===== src/rtl/mem_arbiter.sv =====
// mem_arbiter: shares one synchronous RAM port between the fetch and data stages.
// Defining MEM_ARB_STARVE_GUARD_EN compiles in the fetch starvation guard.
module mem_arbiter #(
   parameter int ADDR_WIDTH   = 32,
   parameter int DATA_WIDTH   = 32,
   parameter int STARVE_LIMIT = 4
) (
   input  logic                  clock,
   input  logic                  reset,
   input  logic                  if_req,
   input  logic [ADDR_WIDTH-1:0] if_addr,
   output logic                  if_ack,
   output logic [DATA_WIDTH-1:0] if_rdata,
   input  logic                  dm_req,
   input  logic                  dm_we,
   input  logic [ADDR_WIDTH-1:0] dm_addr,
   input  logic [DATA_WIDTH-1:0] dm_wdata,
   output logic                  dm_ack,
   output logic [DATA_WIDTH-1:0] dm_rdata,
   output logic                  ram_en,
   output logic                  ram_we,
   output logic [ADDR_WIDTH-1:0] ram_addr,
   output logic [DATA_WIDTH-1:0] ram_wdata,
   input  logic [DATA_WIDTH-1:0] ram_rdata,
   output logic                  busy
);

   typedef enum logic [1:0] {
      S_IDLE   = 2'd0,
      S_ACCESS = 2'd1,
      S_RESP   = 2'd2
   } state_t;

   localparam logic [3:0] LP_STARVE_LIMIT = 4'(STARVE_LIMIT);

   state_t                r_state;
   logic                  r_grant_dm;
   logic                  r_grant_we;
   logic                  r_ram_en;
   logic                  r_ram_we;
   logic [ADDR_WIDTH-1:0] r_ram_addr;
   logic [DATA_WIDTH-1:0] r_ram_wdata;
   logic                  r_if_ack;
   logic                  r_dm_ack;
   logic                  r_busy;

   logic                  w_any_req;
   logic                  w_pick_dm;

   assign w_any_req = if_req | dm_req;

`ifdef MEM_ARB_STARVE_GUARD_EN
   logic [3:0] r_starve_cnt;
   logic       w_starve_hit;

   // A pending fetch that has waited out the limit takes the next grant.
   assign w_starve_hit = if_req && (r_starve_cnt == LP_STARVE_LIMIT);
   assign w_pick_dm    = dm_req && !w_starve_hit;

   // Count consecutive data grants that overtook a pending fetch.
   always_ff @(posedge clock or posedge reset) begin
      if (reset) begin
         r_starve_cnt <= 4'd0;
      end else if ((r_state == S_IDLE) && w_any_req) begin
         if (!w_pick_dm) begin
            r_starve_cnt <= 4'd0;
         end else if (!if_req) begin
            r_starve_cnt <= 4'd0;
         end else if (r_starve_cnt != LP_STARVE_LIMIT) begin
            r_starve_cnt <= r_starve_cnt + 4'd1;
         end else begin
            r_starve_cnt <= r_starve_cnt;
         end
      end else begin
         r_starve_cnt <= r_starve_cnt;
      end
   end
`else
   logic w_unused_limit;

   assign w_pick_dm      = dm_req;
   assign w_unused_limit = ^LP_STARVE_LIMIT;
`endif

   // Three-state access controller; every RAM strobe and ack is registered here.
   always_ff @(posedge clock or posedge reset) begin
      if (reset) begin
         r_state     <= S_IDLE;
         r_grant_dm  <= 1'b0;
         r_grant_we  <= 1'b0;
         r_ram_en    <= 1'b0;
         r_ram_we    <= 1'b0;
         r_ram_addr  <= {ADDR_WIDTH{1'b0}};
         r_ram_wdata <= {DATA_WIDTH{1'b0}};
         r_if_ack    <= 1'b0;
         r_dm_ack    <= 1'b0;
         r_busy      <= 1'b0;
      end else begin
         case (r_state)
            S_IDLE: begin
               if (w_any_req) begin
                  r_state    <= S_ACCESS;
                  r_ram_en   <= 1'b1;
                  r_busy     <= 1'b1;
                  r_grant_dm <= w_pick_dm;
                  if (w_pick_dm) begin
                     r_grant_we  <= dm_we;
                     r_ram_we    <= dm_we;
                     r_ram_addr  <= dm_addr;
                     r_ram_wdata <= dm_we ? dm_wdata : {DATA_WIDTH{1'b0}};
                  end else begin
                     r_grant_we  <= 1'b0;
                     r_ram_we    <= 1'b0;
                     r_ram_addr  <= if_addr;
                     r_ram_wdata <= {DATA_WIDTH{1'b0}};
                  end
               end else begin
                  r_state <= S_IDLE;
               end
            end
            S_ACCESS: begin
               // The RAM samples at the edge that ends this state.
               r_state  <= S_RESP;
               r_ram_en <= 1'b0;
               r_ram_we <= 1'b0;
               r_if_ack <= ~r_grant_dm;
               r_dm_ack <= r_grant_dm;
            end
            S_RESP: begin
               r_state  <= S_IDLE;
               r_if_ack <= 1'b0;
               r_dm_ack <= 1'b0;
               r_busy   <= 1'b0;
            end
            default: begin
               r_state  <= S_IDLE;
               r_ram_en <= 1'b0;
               r_ram_we <= 1'b0;
               r_if_ack <= 1'b0;
               r_dm_ack <= 1'b0;
               r_busy   <= 1'b0;
            end
         endcase
      end
   end

   assign if_ack    = r_if_ack;
   assign dm_ack    = r_dm_ack;
   assign ram_en    = r_ram_en;
   assign ram_we    = r_ram_we;
   assign ram_addr  = r_ram_addr;
   assign ram_wdata = r_ram_wdata;
   assign busy      = r_busy;

   // Read data is live only during the owning requester's ack; stores return zero.
   assign if_rdata = r_if_ack ? ram_rdata : {DATA_WIDTH{1'b0}};
   assign dm_rdata = (r_dm_ack && !r_grant_we) ? ram_rdata : {DATA_WIDTH{1'b0}};

endmodule


===== config.mk =====
export PLATFORM = ihp-sg13g2
export DESIGN_NAME = mem_arbiter
export DESIGN_NICKNAME = d
export VERILOG_FILES = /design/src/rtl/mem_arbiter.sv
export SDC_FILE = /design/constraint.sdc
export NUM_CORES = 1
export LEC_CHECK = 0
export ABC_AREA = 1
export BUFFER_PORTS_ARGS = -buffer_cell sg13g2_buf_2
export CORE_MARGIN = 25
export CORE_UTILIZATION = 41
export CTS_CLUSTER_SIZE = 7
export DETAILED_ROUTE_END_ITERATION = 6
export GPL_ROUTABILITY_DRIVEN = 0
export PLACE_DENSITY = 0.88
export SYNTH_ARGS = -nofsm -noshare
export SYNTH_HDL_FRONTEND = slang
export SYNTH_SLANG_ARGS = --single-unit

===== constraint.sdc =====
create_clock -name clock -period 1.42 [get_ports clock]
set_input_delay 0.071 -clock clock [delete_from_list [all_inputs] [get_ports clock]]
set_output_delay 0.071 -clock clock [all_outputs]
set_load 0.05 [all_outputs]

* Word level (Yosys, flattened, before mapping) *
Index checks and enable logic that the tools add are counted.

word-level totals
  output and inout port bits = 133
  bits in registers = 73
  input bits = 133

cells by class
  mux-type cells = 15
  reductions and logical operators = 6
  eq/ne operators = 3
  bitwise logic cells = 4

operator list
  kind                                            number
  2-to-1 mux 32 bit                               5
  case mux 1 bit (2 select lines)                 5
  AND reduction 2 bit                             3
  2-to-1 mux 1 bit                                4
  case mux 2 bit (2 select lines)                 1
  inverter 1 bit                                  3
  == test 2 x 1 -> 1 bit (second input constant)  1
  == test 2 bit (second input constant)           1
  zero test 2 bit                                 1
  != test 2 bit (second input constant)           1
  logical AND 1 bit                               1
  zero test 1 bit                                 1
  bitwise OR 1 bit                                1

* Depth between registers and ports, before layout *
Gate-level depths: netlist of run 1.

  depth after elaboration = 3
  mapped depth = 8

* Worst setup path after synthesis of run 1 *
Ideal clock, no wire load.

  path kind = register to output
  start = register r_dm_ack (netlist: dm_ack)
  end = output port dm_rdata[10]
  stages on the path, launching flop included = 5
  setup slack = 371 ps
  data arrival time = 978 ps
  buffers on the path = 2
  required time = 1349 ps
  cells stage by stage = dfrbpq_1 > nand2b_1 > buf_1 > buf_1 > nor2b_1

between the ends
  word-level cells in the longest chain between the ends = 2

ends and longest elaborated chain
  item                      line  RTL
  start: declaration        44    logic r_dm_ack;
  start signal: assignment  127   r_dm_ack <= r_grant_dm;
  logical AND 1 bit         157   assign dm_rdata = (r_dm_ack && !r_grant_we) ? ram_rdata : {DATA_WIDTH{1'b0}};
  2-to-1 mux 32 bit         157
  end: declaration          19    output logic [DATA_WIDTH-1:0] dm_rdata,

Every way passes these cells.

* Worst setup path after layout of run 1 *
  start = register r_grant_we
  end = output port dm_rdata[22]

between the ends
  word-level cells in the longest chain between the ends = 3

ends and longest elaborated chain
  item                      line  RTL
  start: declaration        38    logic r_grant_we;
  start signal: assignment  107   r_grant_we <= dm_we;
  zero test 1 bit           157
  logical AND 1 bit         157
  2-to-1 mux 32 bit         157

Every way passes these cells.

==> results.md, run 1 <==
* Clk pwr share at approximately 14%
* Cell repeated most along the worst path: buf_2
* Wire length on Metal3 at ~11 mm
* TritonCTS clock tree: built
* Post-Synthesis Cell Area at between 6000 and 7000 um^2
* Area of the multi-input gates at ~2900 um^2
* Status: finished, violations left
* DR WL Metal4 at about 1.5 mm
* Leak at around 390 nW
* Max-cap violations at 0
* Fraction of layout cells with a size suffix above 1 at a little under a third
* Worst path top cell family by delay: buffers and inverters
* Final setup fails at 0
* Synth cell count leaders: nand2_1, dfrbpq_1, inv_1
* Pwr dens at 916 nW/um^2
* Crit path cell chain: nand2b_2 -> buf_2 -> buf_1 -> nor2b_1 -> buf_2
* Final ANT Viol Nets at 0
* Min Hold Slack at roughly 0.017 ns
* Seq pwr share at 41.7%
* Setup Skew at 0.00366 ns
* Clock slew seen by the registers of the worst setup and hold paths at ~0.030 ns
* Setup bufs post-CTS at 0
* Slowest CP cell: dfrbpq_1
* Critical Path Sink Type: primary output
* Synth Register Bits at 73
* Vias at approximately 4800
* Worst Path Required at between 1 and 1.5 ns
* Area of the die at between 30000 and 40000 um^2
* Crit path DAT at 1.19 ns
* Critical path peak fanout at 8
* Area Growth Syn to Fin at 64.6%
* Syn Nets at ~660
* Flip-flop and latch area at ~3600 um^2
* Num ports at ~270
* CTS max path bufs at 2
* Cell Rows at 33
* Inserted Diodes at 0
* H-tree depth at 4
* Final Hold Violating Endpoints at 0
* # fillers at 769
* Vias in the first global route at 4523
* Max-fanout violation count at 1
* Largest net degree at the start of global routing at 17
* Initial Util at between 40 and 50%
* Max Freq at 793 MHz
* Total CTS buffers at 17
* Most numerous cell in the Yosys netlist: nand2_1
* Comb pwr share at approximately 45%
* Die Height at around 180 um
* Synthesized area per cell at 13.2 um^2
* Grt ovf at 0
* Critical Path Source Type: flip-flop
* Synth top area cells: dfrbpq_1, nand2_1, nor2b_1
* Pre-antenna DRT Iters at 5
* CP peak stage delay at around 0.18 ns
* Post-Route Utilization at 70.7%
* VDD IR max at approximately 34000 uV
* Setup_tns at 0 ns
* First-pass GRT wire length at 35.4 mm
* Post-DP HPWL at about 19 mm
* Die X at 180 um
* Clk sinks at between 70 and 80
* Hold WC Path Type: input port to flip-flop
* YS warnings at 1
* Leading area contributor after synthesis: dfrbpq_1
* Clk Latency, worst-skew pair at 0.34 ns
* Gr usage total at about 10%
* Tcrit/Tclk final at between 80 and 90%
* Sum of buffers and inverters on the critical path at 3
* IO Port Bufs at 265
* Floorplan core area at roughly 16000 um^2
* Metal2 WL at between 10 and 15 mm
* Setup repair after global routing missed its margin: false
* Pins over their slew limit at 0
* Initial DRC Count at between 300 and 400
* Count of cell types in the netlist at 13
* Nets at 1055
* Kind of critical path: flip-flop to primary output
* Failing checks: max-fanout violations
* Top FF cell, synth: dfrbpq_1
* Seq/Total Area, Yosys at between 50% and 60%
* Routed WL at 25.6 mm
* Internal at just over 6 mW
* DR vias/cell at about 5.2
* Antenna violations before repair at 0
* Remaining DRCs at 0
* Slew @ Worst Pin at around 0.25 ns
* Post-Synthesis Cells at between 500 and 600
* Switch Pwr at 4.20 mW
* Tapcells at 0
* Switching Share at between 40% and 50%
* Relative slew slack at between 80% and 90%
* Wire per inst at around 28 um
* Synth top area share at 51.7%
* Clk root buf: buf_4
* Min cycle time layout at 1.26 ns
-- tightest hold or removal path, delay by kind of cell --
family / cells / cell delay (ns)
buffers and inverters: 1 / 0.06
AND/OR/NAND/NOR: 4 / 0.19
-- cell usage in the layout (no fill, tap or decap), drive strengths merged --
master       Yosys  routed
dfrbpq          73      73
nor2b           33      33
inv             42      49
o21ai            5       5
nand2b           2       2
dlygate4sd3      0      87
nor2             4       4
buf             31     342
nand3           32      32
nand2          300     300
-- path summary, 6_finish.rpt --
path | startpoint | to | slack [ns] | depth (start not counted)
hold / removal | dm_addr[23] | ram_addr[23] | 0.02 | 5
setup / recovery | r_grant_we | dm_rdata[22] | 0.16 | 5
max in group asynchronous | reset | ram_addr[26] | 0.60 | 5
setup reg to reg | r_state[1] | ram_wdata[24] | 0.29 | 6
hold reg to reg | ram_wdata[9] | ram_wdata[9] | 0.28 | 2
min in group asynchronous | reset | ram_wdata[26] | 0.38 | 3
-- final cells by class --
class | instances | area share [%]
clock buffers | 17 | 3.44
clock inverters | 7 | 0.335
inverters | 42 | 2.04
multi-input cells | 376 | 25.2
flip-flops and latches | 73 | 31.4
repair buffers | 412 | 37.6
-- power by group through the flow --
stage               logic (mW)  clock network (mW)  registers, mW
floorplan                 1.61                   0           5.63
detailed placement        4.45                   0           4.36
finish                    4.67                1.41           4.34
CTS                       4.61                1.43           4.34
global placement          4.39                   0           4.33
global route              4.93                1.52           4.42
-- metal layers --
metal   GRT usage [%]  vias up  part of all wire (%)
Metal2           27.3     2160                    51
Metal4          0.636        0                   6.0
Metal3           14.5      199                    43
Metal5              0        -                     0
Metal1              -     2424                     -
-- metrics by stage --
| stage | std cells | power (mW) | instance area [um^2] | setup slack (ns) |
|---|---|---|---|---|
| floorplan | 522 | 7.24 | 6920 | 0.371 |
| global placement | 816 | 8.73 | 9530 | 0.352 |
| detailed placement | 816 | 8.80 | 9530 | 0.305 |
| CTS | 925 | 10.4 | 11300 | 0.0857 |
| global route | 927 | 10.9 | 11400 | 0.0599 |
| finish | 927 | 10.4 | 11400 | 0.159 |
-- cells by family after synthesis --
family / after synthesis / synth area share (%)
buffers and inverters: 73 / 6.85
AND/OR/NAND/NOR: 371 / 40.8
AO/OA/AOI/OAI: 5 / 0.656
flip-flops: 73 / 51.7
-- state kept, by name (all words and copies together) (netlist names) --
register	flops
ram_we	1
busy	1
r_state	2
ram_wdata	32
ram_addr	32
r_grant_dm	1
dm_ack	1
r_grant_we	1
ram_en	1
if_ack	1
-- what timing repair did --
action                                 4_1_cts  5_1_grt
setup endpoints to repair                    0        6
gates resized for setup                      0        1
hold buffers                                85        2
endpoints found under the hold margin       59        6
No activity file was read; power rests on OpenSTA's default activity.
==> run 2, diff against run 1 <==
--- a/config.mk
+++ b/config.mk
@@ -13,6 +13,7 @@
 export DETAILED_ROUTE_END_ITERATION = 6
 export GPL_ROUTABILITY_DRIVEN = 0
 export PLACE_DENSITY = 0.88
+export RECOVER_POWER = 25
 export SYNTH_ARGS = -nofsm -noshare
 export SYNTH_HDL_FRONTEND = slang
 export SYNTH_SLANG_ARGS = --single-unit
==> run 2 against run 1 <==
Against the previous run:
- hold slack got worse by 0.0025 ns
- first-iteration DRC count rose by 11%
- sequential power barely moved
- clock-buffer cell count did not move
- the flow still finishes with violations (max-fanout violations)
- sequential share of layout area rose by 0.15 points
- register-to-register slack got worse by 0.12 ns
==> results.md, run 2 (synthesis gave the netlist of run 1 again) <==
* Status: finished, violations left
* Failing checks: max-fanout violations
* Worst path top cell family by delay: buffers and inverters
* Area of the die at roughly 32000 um^2
* Crit path cell chain: nand2b_2 -> buf_2 -> buf_1 -> nor2b_1 -> buf_2
* Vias in the first global route at 4523
* Setup Skew at roughly 0.004 ns
* CTS max path bufs at 2
* Pre-antenna DRT Iters at 5
* Pins over their slew limit at 0
* Area Growth Syn to Fin at 63.9%
* Floorplan core area at about 16000 um^2
* Leak at ~390 nW
* Tapcells at 0
* Grt ovf at 0
* TritonCTS clock tree: built
* Worst Path Required at roughly 1.4 ns
* Post-DP HPWL at roughly 19 mm
* DR WL Metal4 at between 1 and 1.5 mm
* IO Port Bufs at between 200 and 300
* Vias at roughly 4800
* Placed Instances at about 820
* First-pass GRT wire length at 35.4 mm
* Wire length on Metal3 at 11.0 mm
* Critical Path Sink Type: primary output
* CP peak stage delay at 0.18 ns
* Setup repair after global routing missed its margin: false
* Pwr dens at 914 nW/um^2
* Commonest non-fill, non-tap cell in the layout: nand2_1
* Final ANT Viol Nets at 0
* Gr usage total at roughly a tenth
* Setup bufs post-CTS at 0
* Hold WC Path Type: input port to flip-flop
* Flip-flop and latch area at between 3000 and 4000 um^2
* Die Height at between 150 and 200 um
* Slowest CP cell: dfrbpq_1
* Routed WL at 25.6 mm
* Layout Cells excl Fill at approximately 900
* Max Freq at ~790 MHz
* Clk root buf: buf_4
* Slew @ Worst Pin at 0.280 ns
* Cell Rows at 33
* Area of the multi-input gates at 2860 um^2
* Clk Latency, worst-skew pair at approximately 0.34 ns
* Kind of critical path: flip-flop to primary output
* Num ports at approximately 270
* Cell repeated most along the worst path: buf_2
* Tcrit/Tclk final at 88.6%
* H-tree depth at 4
* Sum of buffers and inverters on the critical path at 3
* Antenna violations before repair at 0
* DR vias/cell at ~5.1
* Max-cap violations at 0
* VDD IR max at ~34000 uV
* Initial Util at a little over two fifths
* Most frequent cells in the layout: nand2_1, buf_2, dlygate4sd3_1
* Metal2 WL at about 13 mm
* Crit path DAT at ~1.2 ns
* Wire per inst at between 20 and 30 um
* Min Hold Slack at approximately 0.015 ns
* Critical Path Source Type: flip-flop
* Largest net degree at the start of global routing at 17
* Final Hold Violating Endpoints at 0
* Die X at between 150 and 200 um
* Final setup fails at 0
* Nets at 1055
* Total CTS buffers at 17
* Clk sinks at 73
* Clock slew seen by the registers of the worst setup and hold paths at around 0.030 ns
* Total Power at 10.4 mW
* Relative slew slack at between 80% and 90%
* Setup_tns at 0 ns
* # fillers at 787
* Inserted Diodes at 0
* Max-fanout violation count at 1
* Critical path peak fanout at 8
* Fraction of layout cells with a size suffix above 1 at 29.0%
* Initial DRC Count at approximately 390
* Remaining DRCs at 0
* Min cycle time layout at around 1.3 ns
[run 2: cell count changes in the layout (fill, tap and decap cells not counted)]
cell	previous run	this run
nor2_2	2	0
buf_2	270	250
nor2_1	2	4
buf_4	2	1
inv_1	47	48
buf_1	54	75
inv_2	2	1
[run 2: worst reg2reg max path: cells and delay by family (launching register included)]
family	cells	stage delay (ns)
flip-flops	1	0.21
buffers and inverters	2	0.34
AND/OR/NAND/NOR	4	0.59
[run 2: path summary, 6_finish.rpt]
check / depth (start not counted) / start / endpoint / slack, ns
worst max-delay path: 5 / r_grant_we / dm_rdata[22] / 0.16
worst min register to register: 2 / ram_wdata[25] / ram_wdata[25] / 0.28
worst max register to register: 6 / r_state[1] / ram_addr[29] / 0.17
worst min-delay path: 5 / dm_addr[23] / ram_addr[23] / 0.01
max in group asynchronous: 5 / reset / ram_addr[26] / 0.42
min in group asynchronous: 3 / reset / ram_wdata[26] / 0.46
[run 2: through the flow]
step / util (%) / worst slack (ns) / cell area [um^2]
4_1_cts: 70.5 / 0.0857 / 11300
6_report: 70.4 / 0.161 / 11300
3_5_place_dp: 59.2 / 0.305 / 9530
2_1_floorplan: - / 0.371 / 6920
3_3_place_gp: 59.2 / 0.352 / 9530
5_1_grt: 70.4 / 0.0495 / 11300
[run 2: power breakdown]
group	internal, mW	switching (mW)
clock network	0.863	0.549
registers	4.01	0.324
logic	1.29	3.31
[run 2: cell type report]
cell class	count	share of cell area, %
Inverter	42	2.03
Multi-Input combinational cell	376	25.3
Sequential cell	73	31.6
Clock buffer	17	3.46
Clock inverter	7	0.336
Timing Repair Buffer	412	37.3
[run 2: metal layers]
metal	share of wire (%)	global-route usage [%]	vias up
Metal1	-	-	2424
Metal2	51	27.3	2128
Metal3	43	14.5	211
Metal4	5.8	0.636	0
Metal5	0	0	-
[run 2: repair_timing]
action / 4_1_cts / 5_1_grt
endpoints found under the setup margin: 0 / 6
resized for setup: 0 / 1
hold endpoints to repair: 59 / 6
hold buffers: 85 / 2
==> run 3, diff against run 2 <==
==> constraint.sdc (replaced) <==
create_clock -name clock -period 1.42 [get_ports clock]
set_input_delay 0.213 -clock clock [delete_from_list [all_inputs] [get_ports clock]]
set_output_delay 0.213 -clock clock [all_outputs]
set_load 0.05 [all_outputs]
==> run 3 against run 2 <==
Against the previous run:
- the run still ends with max-fanout violations unresolved
- flip-flop and latch count did not move
- clock power barely moved
- die area did not move
- clock-buffer cell count did not move
- critical path type unchanged
- largest cell class is now sequential cells
==> results.md, run 3 (synthesis gave the netlist of run 1 again) <==
* Critical Path Source Type: flip-flop
* H-tree depth at 4
* Setup Skew at just under 0.005 ns
* Slew @ Worst Pin at about 0.25 ns
* Antenna violations before repair at 0
* # fillers at between 900 and 1000
* Seq pwr share at a little over two fifths
* Final ANT Viol Nets at 0
* Worst Path Required at 1.21 ns
* Relative slew slack at ~90%
* Fraction of layout cells with a size suffix above 1 at about a third
* Most frequent cells in the layout: nand2_1, buf_2, dfrbpq_1
* Final Hold Violating Endpoints at 0
* Top Layer Used: Metal4
* Slowest CP cell: dfrbpq_1
* Commonest non-fill, non-tap cell in the layout: nand2_1
* Routed WL at 22.0 mm
* Tcrit/Tclk final at between 90% and 100%
* DR vias/cell at between 4 and 5
* Final setup fails at 0
* DR WL Metal4 at around 420 um
* CTS max path bufs at 2
* Switch Pwr at 4.10 mW
* Crit path cell chain: buf_1 -> buf_1 -> nand2_1 -> inv_1 -> buf_2
* Critical path peak fanout at 8
* Remaining DRCs at 0
* Clk Latency, worst-skew pair at between 0.3 and 0.4 ns
* Status: finished, violations left
* Total CTS buffers at 17
* Floorplan core area at around 16000 um^2
* Post-DP HPWL at roughly 19 mm
* Switching Share at 40.2%
* Sum of buffers and inverters on the critical path at 4
* Hold WC Path Type: input port to flip-flop
* Grt ovf at 0
* Vias in the first global route at 4158
* Min cycle time layout at 1.31 ns
* Wire per inst at between 20 and 30 um
* Area Growth Syn to Fin at 44.7%
* Failing checks: max-fanout violations
* Wire length on Metal3 at roughly 10 mm
* CP peak stage delay at 0.19 ns
* Pwr dens at 1020 nW/um^2
* Internal at 6.10 mW
* Tapcells at 0
* Area of the die at 32400 um^2
* Metal2 WL at 11.4 mm
* Min Hold Slack at around 0.058 ns
* Worst path top cell family by delay: buffers and inverters
* Vias at approximately 4200
* Leak at ~440 nW
* VDD IR max at 18100 uV
* Max-cap violations at 0
* Pre-antenna DRT Iters at 5
* Nets at around 970
* Critical Path Sink Type: primary output
* Placed Instances at 820
* Cell repeated most along the worst path: buf_1
* Clk pwr share at 13.7%
* Pins over their slew limit at 0
* IO Port Bufs at 265
* Kind of critical path: flip-flop to primary output
* Gr usage total at 8.77%
* First-pass GRT wire length at just over 30 mm
* Largest net degree at the start of global routing at 17
* TritonCTS clock tree: built
* Cell Rows at 33
* Clock slew seen by the registers of the worst setup and hold paths at 0.03 ns
* Clk sinks at 73
* Setup_tns at 0 ns
* Max-fanout violation count at 1
* Num ports at approximately 270
* Setup repair after global routing missed its margin: false
* Layout Cells excl Fill at roughly 850
* Crit path DAT at 1.10 ns
* Die Height at 180 um
* Clk root buf: buf_4
* Die X at ~180 um
* Max Freq at 764 MHz
* Comb pwr share at 43.9%
* Inserted Diodes at 0
* Initial Util at between 40% and 50%
* Initial DRC Count at approximately 180
## run 3: cell types whose count changed in the layout (fill, tap and decap cells not counted), sizes merged
cell         before  now
buf             342  348
dlygate4sd3      87    0
## run 3: power by group through the flow
stage,registers [mW],logic (mW),clock network (mW)
6_report,4.32,4.48,1.40
5_1_grt,4.40,4.78,1.51
4_1_cts,4.32,4.51,1.43
3_5_place_dp,4.35,4.49,0
3_3_place_gp,4.32,4.43,0
2_1_floorplan,5.63,1.61,0
## run 3: final cells by class
type,instances,area [um^2],share of cell area [%]
Timing Repair Buffer,331,2900,29.0
Inverter,42,230,2.30
Clock buffer,17,392,3.92
Clock inverter,7,38.1,0.381
Multi-Input combinational cell,376,2870,28.7
Sequential cell,73,3580,35.7
## run 3: path summary, 6_finish.rpt
check	startpoint	endpoint	slack, ns	depth (start not counted)
setup / recovery	if_ack	if_rdata[22]	0.11	5
hold / removal	dm_wdata[25]	ram_wdata[25]	0.06	3
setup reg to reg	r_state[1]	ram_addr[9]	0.24	6
hold reg to reg	ram_wdata[5]	ram_wdata[5]	0.29	2
max in group asynchronous	reset	ram_wdata[16]	0.63	4
min in group asynchronous	reset	ram_addr[14]	0.26	2
## run 3: worst min-delay path: stages
cell and delay, ns:
buf_2 0.06, nand3_1 0.04, nand2_1 0.04
## run 3: per-stage QoR
stage	utilization [%]	total power [mW]	worst slack, ns	instance area, um^2
3_3_place_gp	59.4	8.75	0.287	9570
2_1_floorplan	-	7.24	0.229	6920
5_1_grt	62.1	10.7	0.0233	10000
3_5_place_dp	59.4	8.83	0.205	9570
4_1_cts	62.2	10.3	0.0617	10000
6_report	62.1	10.2	0.111	10000
## run 3: layer usage
layer / vias to the layer above / global-route usage (%)
Metal5: - / 0
Metal4: 0 / 0
Metal3: 67 / 13.8
Metal2: 1832 / 22.2
Metal1: 2259 / -
## run 3: what timing repair did
action	CTS	global route
setup buffers	2	0
resized for setup	0	2
hold buffers	0	0
setup endpoints to repair	3	12
pin swaps	0	0
